--- src/rtl/uart_rx_fifo.sv ---
// uart_rx_fifo: oversampling UART receiver feeding a show-ahead FIFO with per-word error flags
module uart_rx_fifo #(
  parameter int DATA_BITS  = 8,
  parameter int PARITY     = 0,
  parameter int STOP_BITS  = 1,
  parameter int OVERSAMPLE = 8,
  parameter int CLK_DIV    = 4,
  parameter int FIFO_DEPTH = 4
) (
  input  logic                          sysclk,
  input  logic                          rst,
  input  logic                          rxd,
  input  logic                          rd_en,
  output logic [DATA_BITS-1:0]          rd_data,
  output logic                          rd_parity_err,
  output logic                          rd_frame_err,
  output logic                          rd_valid,
  output logic [$clog2(FIFO_DEPTH):0]   fifo_count,
  output logic                          overrun,
  input  logic                          clr_overrun
);
  localparam int DW = $clog2(CLK_DIV);
  localparam int SW = $clog2(OVERSAMPLE);
  localparam int BW = $clog2(DATA_BITS + 1);
  localparam int AW = $clog2(FIFO_DEPTH);
  localparam int EW = DATA_BITS + 2;
  localparam logic [DW-1:0] DIV_LAST = DW'(CLK_DIV - 1);
  localparam logic [SW-1:0] SC_LAST  = SW'(OVERSAMPLE - 1);
  localparam logic [SW-1:0] SC_A     = SW'(OVERSAMPLE / 2 - 1);
  localparam logic [SW-1:0] SC_B     = SW'(OVERSAMPLE / 2);
  localparam logic [SW-1:0] SC_C     = SW'(OVERSAMPLE / 2 + 1);
  localparam logic [BW-1:0] BITS_ALL = BW'(DATA_BITS);
  localparam logic [AW:0]   FULL     = (AW + 1)'(FIFO_DEPTH);
  localparam logic          STOP_END = 1'(STOP_BITS - 1);

  typedef enum logic [2:0] {S_IDLE, S_START, S_DATA, S_PAR, S_STOP} state_t;

  state_t               state_q, state_d;
  logic [DW-1:0]        div_q;
  logic [1:0]           sync_q;
  logic [SW-1:0]        sc_q, sc_d;
  logic [1:0]           smp_q, smp_d;
  logic [BW-1:0]        bcnt_q, bcnt_d;
  logic [DATA_BITS-1:0] shift_q, shift_d;
  logic                 perr_q, perr_d, ferr_q, ferr_d, stop_q, stop_d, armed_q, armed_d;
  logic [AW-1:0]        wr_q, rd_q;
  logic [AW:0]          cnt_q;
  logic                 ovr_q;
  logic [EW-1:0]        mem_q [FIFO_DEPTH];
  logic                 tick, rxs, vote, decide, wrap, exp_par, push, pop, push_ok;
  logic [EW-1:0]        head;

  assign tick    = div_q == DIV_LAST;
  assign rxs     = sync_q[1];
  assign vote    = (smp_q[0] & smp_q[1]) | (smp_q[0] & rxs) | (smp_q[1] & rxs);
  assign decide  = tick && sc_q == SC_C;
  assign wrap    = tick && sc_q == SC_LAST;
  assign exp_par = (PARITY == 2) ? ^shift_q : ~^shift_q;

  // armed_q blocks start detection until the line has been seen idle, so a break is not re-read as frames
  always_comb begin
    state_d = state_q;
    sc_d    = sc_q;
    smp_d   = smp_q;
    bcnt_d  = bcnt_q;
    shift_d = shift_q;
    perr_d  = perr_q;
    ferr_d  = ferr_q;
    stop_d  = stop_q;
    push    = 1'b0;
    armed_d = (state_q == S_IDLE) ? (armed_q | rxs) : 1'b0;
    if (tick) begin
      sc_d     = sc_q + 1'b1;
      smp_d[0] = (sc_q == SC_A) ? rxs : smp_q[0];
      smp_d[1] = (sc_q == SC_B) ? rxs : smp_q[1];
      case (state_q)
        S_IDLE: begin
          sc_d = '0;
          if (!rxs && armed_q) begin
            state_d = S_START;
            sc_d    = SW'(1);
            bcnt_d  = '0;
            perr_d  = 1'b0;
            ferr_d  = 1'b0;
            stop_d  = 1'b0;
          end
        end
        S_START: state_d = (decide && vote) ? S_IDLE : (wrap ? S_DATA : S_START);
        S_DATA: begin
          if (decide) begin
            shift_d = {vote, shift_q[DATA_BITS-1:1]};
            bcnt_d  = bcnt_q + 1'b1;
          end
          if (wrap && bcnt_q == BITS_ALL) state_d = (PARITY != 0) ? S_PAR : S_STOP;
        end
        S_PAR: begin
          perr_d  = decide ? (vote != exp_par) : perr_q;
          state_d = wrap ? S_STOP : S_PAR;
        end
        S_STOP: begin
          if (decide) begin
            ferr_d = ferr_q | ~vote;
            if (stop_q == STOP_END) begin
              push    = 1'b1;
              state_d = S_IDLE;
            end else begin
              stop_d = 1'b1;
            end
          end
        end
        default: state_d = S_IDLE;
      endcase
    end
  end

  assign pop     = rd_en && cnt_q != '0;
  assign push_ok = push && (cnt_q != FULL || pop);

  always_ff @(posedge sysclk or posedge rst)
    if (rst) begin
      state_q <= S_IDLE;
      div_q   <= '0;
      sync_q  <= 2'b11;
      sc_q    <= '0;
      smp_q   <= '0;
      bcnt_q  <= '0;
      shift_q <= '0;
      perr_q  <= 1'b0;
      ferr_q  <= 1'b0;
      stop_q  <= 1'b0;
      armed_q <= 1'b0;
      wr_q    <= '0;
      rd_q    <= '0;
      cnt_q   <= '0;
      ovr_q   <= 1'b0;
    end else begin
      state_q <= state_d;
      div_q   <= tick ? '0 : div_q + 1'b1;
      sync_q  <= {sync_q[0], rxd};
      sc_q    <= sc_d;
      smp_q   <= smp_d;
      bcnt_q  <= bcnt_d;
      shift_q <= shift_d;
      perr_q  <= perr_d;
      ferr_q  <= ferr_d;
      stop_q  <= stop_d;
      armed_q <= armed_d;
      wr_q    <= push_ok ? wr_q + 1'b1 : wr_q;
      rd_q    <= pop ? rd_q + 1'b1 : rd_q;
      cnt_q   <= cnt_q + (AW + 1)'(push_ok) - (AW + 1)'(pop);
      ovr_q   <= (push && !push_ok) || (ovr_q && !clr_overrun);
    end

  always_ff @(posedge sysclk)
    if (push_ok) mem_q[wr_q] <= {ferr_d, perr_q, shift_q};

  assign head          = mem_q[rd_q];
  assign rd_valid      = cnt_q != '0;
  assign rd_data       = rd_valid ? head[DATA_BITS-1:0] : '0;
  assign rd_parity_err = rd_valid & head[DATA_BITS];
  assign rd_frame_err  = rd_valid & head[DATA_BITS+1];
  assign fifo_count    = cnt_q;
  assign overrun       = ovr_q;
endmodule

--- config.mk ---
export PLATFORM = ihp-sg13g2
export DESIGN_NAME = uart_rx_fifo
export DESIGN_NICKNAME = d
export VERILOG_FILES = /design/src/rtl/uart_rx_fifo.sv
export SDC_FILE = /design/constraint.sdc
export NUM_CORES = 1
export LEC_CHECK = 0
export BUFFER_PORTS_ARGS = -buffer_cell sg13g2_buf_2
export CORE_MARGIN = 22
export CORE_UTILIZATION = 55
export CTS_BUF_LIST = sg13g2_buf_8 sg13g2_buf_16
export DETAILED_ROUTE_END_ITERATION = 8
export PLACE_DENSITY_LB_ADDON = 0.25
export SLEW_MARGIN = 20
export SYNTH_ARGS = -nofsm -noshare
export SYNTH_HDL_FRONTEND = slang
export SYNTH_SLANG_ARGS = --single-unit
--- constraint.sdc ---
create_clock -name sysclk -period 1.5 [get_ports sysclk]
set_input_delay 0 -clock sysclk [delete_from_list [all_inputs] [get_ports sysclk]]
set_output_delay 0 -clock sysclk [all_outputs]
set_load 0.01 [all_outputs]
==> metrics, run 1 <==
status finished with violations; failing checks max-fanout violations; total track usage 0.0582; Die ar. 0.0232 mm2; worst skew pair latency 0.30 ns; Compound-Gate Fraction of Synth Area 0.0558; CP Launch Point div_q[0]$_DFF_PP0_; clock transition at the registers of the reported paths 0.03 ns; startpoint types flop; clock sinks 75; Worst Path Buf+Inv 1; area grow syn2layout 20.7%; final cell count without fillers 376; RSZ-0062 raised after global routing false; Detail Route Antenna Nets 0; Ant. Diodes 0; die outline height 152 um; DP Wirelength 6900 um; most common cell after layout, fill and taps aside dfrbpq_1; gpl congestion 0.478; mux cell area share after synthesis 0.192; Inserted Clock Buffers 17; final setup violating endpoints 0; Max Freq 738 MHz; fin crit share 0.903; Routed WL 9360 um; Min-Delay Path Class input pin to asynchronous set/reset pin; crit path cell chain nand3_1 -> or4_1 -> nor4_2 -> buf_8 -> mux2_1; # H-tree levels 4; LEAKAGE 287 nW; Slowest-stage cell, CP or4_1; CP Class flop to flop; synthesized cell area 0.00644 mm2; peak supply drop 5.48 mV; dpl cell area 0.00695 mm2; routed wl Metal3 3820 um; Max clock buf depth 2; Worst setup EP type flop; Comb pwr share 0.114; placed insts 351; Boundary Pins 20; I/O Buffers 19; Pre-Repair DR Iteration Count 4; Reg2Reg Depth 5; RR Startpoint div_q[0]$_DFF_PP0_; Switch Pwr 0.974 mW; max-fanout violation count 1; clock power share 0.386; R2R Setup Slk 0.14 ns; stages on the worst setup path 5; Metal2 wire length 5360 um; combinational family with the most area after synthesis multiplexers; FILL cells 502; vias 2263; Initial Util 0.563; simple-gate share of the synthesized area 0.112; number of global-route vias before repair 2329; pwr dens 748 mW/mm2; DRC 0; Crit path arrival time 1.53 ns; Worst Path Required 1.67 ns; Nets 378; max_slew headroom 0.855; ys flop type dfrbpq_1; highest cell delay on the worst timing path 0.26 ns; #FFs+latches synth 75; drt wl/cell 24.9 um; 1st-iter DRT viols 112; pin count of the biggest net entering global routing 17; Yosys cell types 32; TAP cells 0; P_int 4.84 mW; sw frac 0.167; Crit path max-delay family simple AND/OR/NAND/NOR gates; xor and xnor area share after synthesis 0.0338; ratio of cells with drive above 1 in the final layout 0.125; yosys warns 1; Mean Syn Cell Area 22.6 um2; clk_skew 0.0127 ns; Die Width 152 um; Core ar. 0.0114 mm2; Least-Margin Pin Slew 0.362 ns; first-pass GRT wire length 15000 um; DR vias/cell 6.02; initial antenna violation count 0; area of the multi-input gates 0.00253 mm2; post-synthesis sequential area ratio 0.571; Reg power frac 0.500; total negative slack 0 ns; FP Rows 28; CTS root buffer buf_8; number of max-cap violations 0; Gate Count Post-Synth 285; Tmin final 1.36 ns; CTS tree built; Sequential cell area 0.00367 mm2; WL Metal4 174 um; Final Instance Area 0.00777 mm2; total gr overflow 0; worst-path maximum fanout 8; Hold Fails Final Rpt 0; Final Max Slew Viols 0; most frequent cells in the layout dfrbpq_1, mux2_1, tiehi; postcts setup bufs 0
[cell usage after synthesis, types with 4 or more instances]
cell / number / area (um2)
nor2b_1: 4 / 36.3
buf_4: 4 / 58.1
nor2_1: 9 / 65.3
nand2b_1: 6 / 54.4
buf_1: 5 / 36.3
nor3_1: 6 / 54.4
a21oi_1: 9 / 81.6
xnor2_1: 12 / 174
mux2_1: 46 / 835
dfrbpq_1: 75 / 3670
nand2_1: 13 / 94.3
o21ai_1: 24 / 218
and2_1: 15 / 136
nand3_1: 4 / 36.3
inv_1: 12 / 65.3
mux4_1: 10 / 381
[logic make-up after synthesis]
group,count (synthesis)
AND/OR/NAND/NOR,74
XOR/XNOR,15
other,1
multiplexers,57
flip-flops,75
buffers and inverters,25
AO/OA/AOI/OAI,38
[power by group through the flow]
| stage | combinational [mW] | clock, mW | sequential (mW) |
|---|---|---|---|
| 4_1_cts | 0.666 | 2.28 | 2.91 |
| 2_1_floorplan | 0.549 | 0 | 2.90 |
| 3_3_place_gp | 0.646 | 0 | 2.93 |
| 3_5_place_dp | 0.657 | 0 | 2.93 |
| 6_report | 0.661 | 2.24 | 2.91 |
| 5_1_grt | 0.705 | 2.36 | 2.92 |
[final timing paths]
kind	endpoint
hold / removal	state_q[0]$_DFFE_PP0P_
min in group sysclk	sync_q[0]$_DFF_PP1_
max in group asynchronous	state_q[2]$_DFFE_PP0P_
hold reg to reg	sync_q[1]$_DFF_PP1_
setup reg to reg	mem_q[1][2]$_DFFE_PP_
setup / recovery	mem_q[1][2]$_DFFE_PP_
[flip-flops by register name (all words and copies together) (netlist names)]
name,flops
ferr_q,1
perr_q,1
div_q,2
sc_q,3
fifo_count,3
armed_q,1
overrun,1
wr_q,2
rd_q,2
state_q,3
bcnt_q,4
sync_q,2
smp_q,2
shift_q,8
mem_q,40
[layer usage]
layer / track usage / vias to the layer above / part of all wire
Metal2: 0.161 / 1009 / 0.57
Metal1: - / 1215 / -
Metal3: 0.0817 / 39 / 0.41
Metal4: 0 / 0 / 0.019
Metal5: 0 / - / 0
[through the flow]
| step | hold WS, ns | power [mW] | utilization | setup WS (ns) |
|---|---|---|---|---|
| finish | 0.0279 | 5.82 | 0.680 | 0.145 |
| global route | 0.0426 | 5.99 | 0.680 | 0.0434 |
| floorplan | 0.0508 | 3.45 | - | 0.285 |
| detailed placement | 0.110 | 3.59 | 0.608 | 0.121 |
| global placement | 0.109 | 3.58 | 0.608 | 0.146 |
| CTS | 0.0378 | 5.85 | 0.680 | 0.125 |
[final cells by class]
cell class                      count  area share
Tie cell                           40      0.0373
Clock inverter                      5     0.00350
Clock buffer                       17      0.0964
Timing Repair Buffer               43      0.0558
Inverter                           12     0.00840
Sequential cell                    75       0.473
Multi-Input combinational cell    184       0.326
[repair_timing]
action	4_1_cts	5_1_grt
endpoints found under the setup margin	0	1
resized for setup	0	1
hold endpoints to repair	3	0
hold buffers	3	0
(Power assumes the default switching activity.)
==> inputs of run 2 (changes only) <==
--- a/config.mk
+++ b/config.mk
@@ -5,9 +5,12 @@
 export SDC_FILE = /design/constraint.sdc
 export NUM_CORES = 1
 export LEC_CHECK = 0
+export ABC_CLOCK_PERIOD_IN_PS = 1500
 export BUFFER_PORTS_ARGS = -buffer_cell sg13g2_buf_2
+export CELL_PAD_IN_SITES_DETAIL_PLACEMENT = 0
+export CELL_PAD_IN_SITES_GLOBAL_PLACEMENT = 1
 export CORE_MARGIN = 22
-export CORE_UTILIZATION = 55
+export CORE_UTILIZATION = 51
 export CTS_BUF_LIST = sg13g2_buf_8 sg13g2_buf_16
 export DETAILED_ROUTE_END_ITERATION = 8
 export PLACE_DENSITY_LB_ADDON = 0.25
==> run 2 against run 1 <==
  * The run still ends with max-fanout violations unresolved
  * Final cell count up 0.27%
  * Highest routed layer unchanged
  * Die area up 5.5%
  * Largest cell class unchanged
  * Core utilization down 4.7 points
  * Fmax down 0.55%
  * Count of clock-buffer cells in the layout unchanged
  * Register-to-register slack about the same
  * Sequential share of layout area up 0.088 points
==> metrics, run 2 (synthesis results as in run 1) <==
status finished with violations; failing checks max-fanout violations; number of global-route vias before repair 2359 (+1.3%); Max clock buf depth 2 (unchanged); DRC 0 (unchanged); max-fanout violation count 1 (unchanged); dpl cell area 0.00693 mm2 (-0.18%); worst-path maximum fanout 8 (unchanged); # H-tree levels 4 (unchanged); DP Wirelength 6960 um (+0.89%); placed insts 352 (+0.28%); area grow syn2layout 20.5%; Boundary Pins 20 (unchanged); Routed WL 9290 um (-0.82%); final cell count without fillers 377 (+0.27%); biggest regs mem_q: 40 flops, shift_q: 8 flops, bcnt_q: 4 flops; Hold Fails Final Rpt 0 (unchanged); Inserted Clock Buffers 17 (unchanged); fin crit share 0.908 (+0.00498); Detail Route Antenna Nets 0 (unchanged); startpoint types flop; most common cell after layout, fill and taps aside dfrbpq_1; Pre-Repair DR Iteration Count 4 (unchanged); max_slew headroom 0.862 (+0.00677); clk_skew 0.00698 ns (-0.00576 ns); Min-Delay Path Class input pin to asynchronous set/reset pin; ratio of cells with drive above 1 in the final layout 0.122 (-0.00298); CP Class flop to flop; Initial Util 0.525 (-0.0381); total negative slack 0 ns (unchanged); Final Instance Area 0.00776 mm2 (-0.19%); Core ar. 0.0123 mm2 (+7.3%); clock transition at the registers of the reported paths 0.03 ns (about the same); FP Rows 29 (+3.6%); CTS tree built; 1st-iter DRT viols 84 (-25%); Least-Margin Pin Slew 0.345 ns (-0.0170 ns); Max Freq 734 MHz (-0.55%); Die Width 156 um (+2.7%); Reg2Reg Depth 5 (unchanged); RR Startpoint div_q[0]$_DFF_PP0_; RSZ-0062 raised after global routing false; postcts setup bufs 0 (unchanged); max FFs per register 40 (unchanged); Nets 379 (+0.26%); total gr overflow 0 (unchanged); Crit path arrival time 1.54 ns (about the same); R2R Setup Slk 0.14 ns (about the same); clock sinks 75 (unchanged); LEAKAGE 343 nW (+19%); Tmin final 1.36 ns (+0.00747 ns); Ant. Diodes 0 (unchanged); initial antenna violation count 0 (unchanged); die outline height 156 um (+2.7%); peak supply drop 5.99 mV (+9.4%); most frequent cells in the layout dfrbpq_1, mux2_1, tiehi; vias 2227 (-1.6%); Die ar. 0.0245 mm2 (+5.5%); final setup violating endpoints 0 (unchanged); I/O Buffers 19 (unchanged); CTS root buffer buf_8; Worst setup EP type flop; DR vias/cell 5.91 (-1.9%); Top reg by flops mem_q; gpl congestion 0.465 (-2.9%); pin count of the biggest net entering global routing 17 (unchanged); worst reg2reg endpoint mem_q[0][2]$_DFFE_PP_; number of max-cap violations 0 (unchanged); Final Max Slew Viols 0 (unchanged); drt wl/cell 24.6 um (-1.1%); TAP cells 0 (unchanged); worst skew pair latency 0.29 ns (about the same); Worst Path Required 1.67 ns (about the same); first-pass GRT wire length 15200 um (+1.2%); pwr dens 748 mW/mm2 (about the same); total track usage 0.0575 (-0.000740)
-- run 2: cell count changes in the layout (fill, tap and decap cells not counted) --
| cell | delta |
|---|---|
| buf_1 | +2 |
| buf_2 | +1 |
| buf_4 | -1 |
| buf_8 | -1 |
-- run 2: worst max-delay path, stage by stage, from the launching register on --
cell,delay (ns)
dfrbpq_1,0.22
nand3_1,0.17
or4_1,0.26
nor4_2,0.27
buf_8,0.17
mux2_1,0.16
-- run 2: power by group --
| part | internal [mW] | total [mW] | switching, mW |
|---|---|---|---|
| Clock | 1.60 | 2.24 | 0.634 |
| Sequential | 2.82 | 2.90 | 0.0817 |
| Combinational | 0.407 | 0.659 | 0.252 |
-- run 2: cell type report --
| class | count | area, um2 |
|---|---|---|
| clock buffers | 17 | 749 |
| fillers | 553 | 4500 |
| repair buffers | 44 | 419 |
| tie cells | 40 | 290 |
| inverters | 12 | 65.3 |
| clock inverters | 5 | 27.2 |
| flip-flops and latches | 75 | 3670 |
| multi-input cells | 184 | 2530 |
-- run 2: repair_timing --
item	4_1_cts	5_1_grt
hold endpoints to repair	3	0
hold buffers	3	0
gates resized for setup	0	0
-- run 2: worst max-delay path by stage --
stage                           start               endpoint  slack [ns]  depth (start not counted)
2_1_floorplan  state_q[1]$_DFFE_PP0P_  mem_q[0][1]$_DFFE_PP_        0.28                          7
3_3_place_gp       div_q[0]$_DFF_PP0_  mem_q[0][7]$_DFFE_PP_        0.21                          5
3_5_place_dp       div_q[0]$_DFF_PP0_  mem_q[0][6]$_DFFE_PP_        0.14                          5
4_1_cts            div_q[0]$_DFF_PP0_  mem_q[0][2]$_DFFE_PP_        0.13                          5
5_1_grt            div_q[0]$_DFF_PP0_  mem_q[0][4]$_DFFE_PP_        0.06                          5
6_report           div_q[0]$_DFF_PP0_  mem_q[0][2]$_DFFE_PP_        0.14                          5
-- run 2: layer usage --
metal   wire length, um  GRT usage
Metal2             5350      0.156
Metal3             3810     0.0832
Metal4              126          0
Metal5                0          0
-- run 2: per-stage QoR --
stage	setup slack, ns	util	power [mW]	hold WS (ns)
global placement	0.211	0.565	3.57	0.108
global route	0.0636	0.633	5.98	0.0729
finish	0.137	0.633	5.80	0.0548
CTS	0.129	0.633	5.85	0.0548
floorplan	0.285	-	3.45	0.0508
detailed placement	0.139	0.565	3.59	0.110
==> inputs of run 3 (changes only) <==
--- a/config.mk
+++ b/config.mk
@@ -7,10 +7,10 @@
 export LEC_CHECK = 0
 export ABC_CLOCK_PERIOD_IN_PS = 1500
 export BUFFER_PORTS_ARGS = -buffer_cell sg13g2_buf_2
-export CELL_PAD_IN_SITES_DETAIL_PLACEMENT = 0
-export CELL_PAD_IN_SITES_GLOBAL_PLACEMENT = 1
+export CELL_PAD_IN_SITES_DETAIL_PLACEMENT = 2
+export CELL_PAD_IN_SITES_GLOBAL_PLACEMENT = 2
 export CORE_MARGIN = 22
-export CORE_UTILIZATION = 51
+export CORE_UTILIZATION = 44
 export CTS_BUF_LIST = sg13g2_buf_8 sg13g2_buf_16
 export DETAILED_ROUTE_END_ITERATION = 8
 export PLACE_DENSITY_LB_ADDON = 0.25
==> run 3 against run 2 <==
  * The flow still finishes with violations (max-fanout violations)
  * Combinational power rose by 2%
  * Largest cell class unchanged
  * Sequential share of layout area fell by 0.25 points
  * Sequential power barely moved
  * Fmax fell by 1.8%
  * Critical endpoint is now mem_q[0][5]$_DFFE_PP_
  * Flip-flop and latch count did not move
  * Critical path type unchanged
  * Core utilization fell by 8.0 points
==> metrics, run 3 (synthesis results as in run 1) <==
Power Total 5.88 mW (+1.3%); peak supply drop 11.1 mV (+85%); Max clock buf depth 2 (unchanged); worst skew pair latency 0.30 ns (about the same); CP Class flop to flop; Place WS 0.0941 ns (-0.0448 ns); Die ar. 0.0272 mm2 (+11%); Ant. Diodes 0 (unchanged); number of max-cap violations 0 (unchanged); FILL cells 791 (+43%); max_slew headroom 0.839 (-0.0233); status finished with violations; number of global-route vias before repair 2644 (+12%); global routing usage on Metal4 0 (unchanged); Min-Delay Path Class input pin to asynchronous set/reset pin; Routed WL 12000 um (+29%); Least-Margin Pin Slew 0.404 ns (+0.0585 ns); most frequent cells in the layout dfrbpq_1, mux2_1, tiehi; # H-tree levels 4 (unchanged); Detail Route Antenna Nets 0 (unchanged); RR Startpoint div_q[0]$_DFF_PP0_; WHS 0.0771 ns (+0.0224 ns); clock sinks 75 (unchanged); Hold Fails Final Rpt 0 (unchanged); Boundary Pins 20 (unchanged); final cell count without fillers 380 (+0.80%); Worst Setup EP mem_q[0][5]$_DFFE_PP_; DR vias/cell 6.23 (+5.5%); 1st-iter DRT viols 66 (-21%); R2R Setup Slk 0.11 ns (-0.02 ns); RSZ-0062 raised after global routing false; gpl congestion 0.459 (-1.2%); total negative slack 0 ns (unchanged); die outline height 165 um (+5.5%); Finished Core Util 0.553 (-0.0803); Top reg by flops mem_q; clock transition at the registers of the reported paths 0.03 ns (about the same); LEAKAGE 443 nW (+29%); Crit path arrival time 1.56 ns (+0.02 ns); clock power share 0.390 (+0.004); Sequential cell area 0.00367 mm2 (unchanged); first-pass GRT wire length 18900 um (+24%); final setup margin 0.112 ns (-0.0250 ns); CTS root buffer buf_8; worst reg2reg endpoint mem_q[0][5]$_DFFE_PP_; total gr overflow 0 (unchanged); vias 2369 (+6.4%); Reg2Reg Depth 5 (unchanged); Pre-Repair DR Iteration Count 4 (unchanged); Final Instance Area 0.00780 mm2 (+0.54%); Core ar. 0.0141 mm2 (+15%); placed insts 354 (+0.57%); startpoint types flop; Comb pwr share 0.114 (about the same); TAP cells 0 (unchanged); global routing's busiest layer Metal2; DRC 0 (unchanged); worst-path maximum fanout 7 (-1); biggest regs mem_q: 40 flops, shift_q: 8 flops, bcnt_q: 4 flops; pwr dens 754 mW/mm2 (+0.81%); most common cell after layout, fill and taps aside dfrbpq_1; max FFs per register 40 (unchanged); dpl cell area 0.00697 mm2 (+0.47%); CP Launch Point div_q[0]$_DFF_PP0_; Final Max Slew Viols 0 (unchanged); area of the multi-input gates 0.00253 mm2 (unchanged); Max Freq 721 MHz (-1.8%); failing checks max-fanout violations; clk_skew 0.0108 ns (+0.00386 ns); DP Wirelength 8450 um (+21%); CTS tree built; Worst Path Required 1.67 ns (about the same); drt wl/cell 31.6 um (+28%); total track usage 0.0639 (+0.00644); Tmin final 1.39 ns (+0.0250 ns); area grow syn2layout 21.1%; Initial Util 0.456 (-0.0691); Nets 382 (+0.79%); max-fanout violation count 1 (unchanged); Switch Pwr 1.04 mW (+7.6%); FP Rows 31 (+6.9%); Metal3 Use GR 0.0874 (+0.00420); Worst setup EP type flop; pin count of the biggest net entering global routing 17 (unchanged); I/O Buffers 19 (unchanged); Die Width 165 um (+5.5%); Reg power frac 0.496 (-0.005); ratio of cells with drive above 1 in the final layout 0.126 (+0.00430); Metal2 GRT Util 0.179 (+0.0239); Inserted Clock Buffers 17 (unchanged); fin crit share 0.925 (+0.0166); initial antenna violation count 0 (unchanged); P_int 4.84 mW (about the same); sw frac 0.177 (+0.0103); final setup violating endpoints 0 (unchanged)
==> run 3: worst min path at each step <==
stage	startpoint	endpoint	slack (ns)
after global placement	rxd	sync_q[0]$_DFF_PP1_	0.11
after floorplan	rxd	sync_q[0]$_DFF_PP1_	0.05
final	rst	armed_q$_DFF_PP0_	0.08
after global routing	rst	armed_q$_DFF_PP0_	0.09
after CTS	rst	armed_q$_DFF_PP0_	0.07
after detailed placement	rxd	sync_q[0]$_DFF_PP1_	0.11
==> run 3: power groups by stage <==
| stage | clock network [mW] | registers [mW] | logic [mW] |
|---|---|---|---|
| finish | 2.29 | 2.91 | 0.673 |
| global route | 2.38 | 2.92 | 0.723 |
| CTS | 2.31 | 2.91 | 0.680 |
| detailed placement | 0 | 2.93 | 0.663 |
| global placement | 0 | 2.93 | 0.646 |
| floorplan | 0 | 2.90 | 0.549 |
==> run 3: critical path, stage by stage, from the launching register on <==
cell and delay, ns:
dfrbpq_1 0.23, nand3_1 0.18, or4_1 0.26, nor4_2 0.24, buf_4 0.19, mux2_1 0.17
==> run 3: routing by layer <==
metal	wire length (um)	vias to the layer above	share of wire
Metal1	-	1224	-
Metal2	7170	1106	0.60
Metal3	4630	37	0.39
Metal4	189	2	0.016
Metal5	2	-	0.00017
==> run 3: layout make-up <==
type | count | share of cell area
clock buffer | 17 | 0.0961
timing repair buffer | 47 | 0.0591
tie | 40 | 0.0372
sequential | 75 | 0.471
inverter | 12 | 0.00837
multi-input combinational | 184 | 0.325
clock inverter | 5 | 0.00349
==> run 3: what timing repair did <==
action                                 CTS  global route
resized for setup                        0             1
setup buffers                            0             1
hold buffers                             3             0
endpoints found under the hold margin    3             0
setup endpoints to repair                0             4
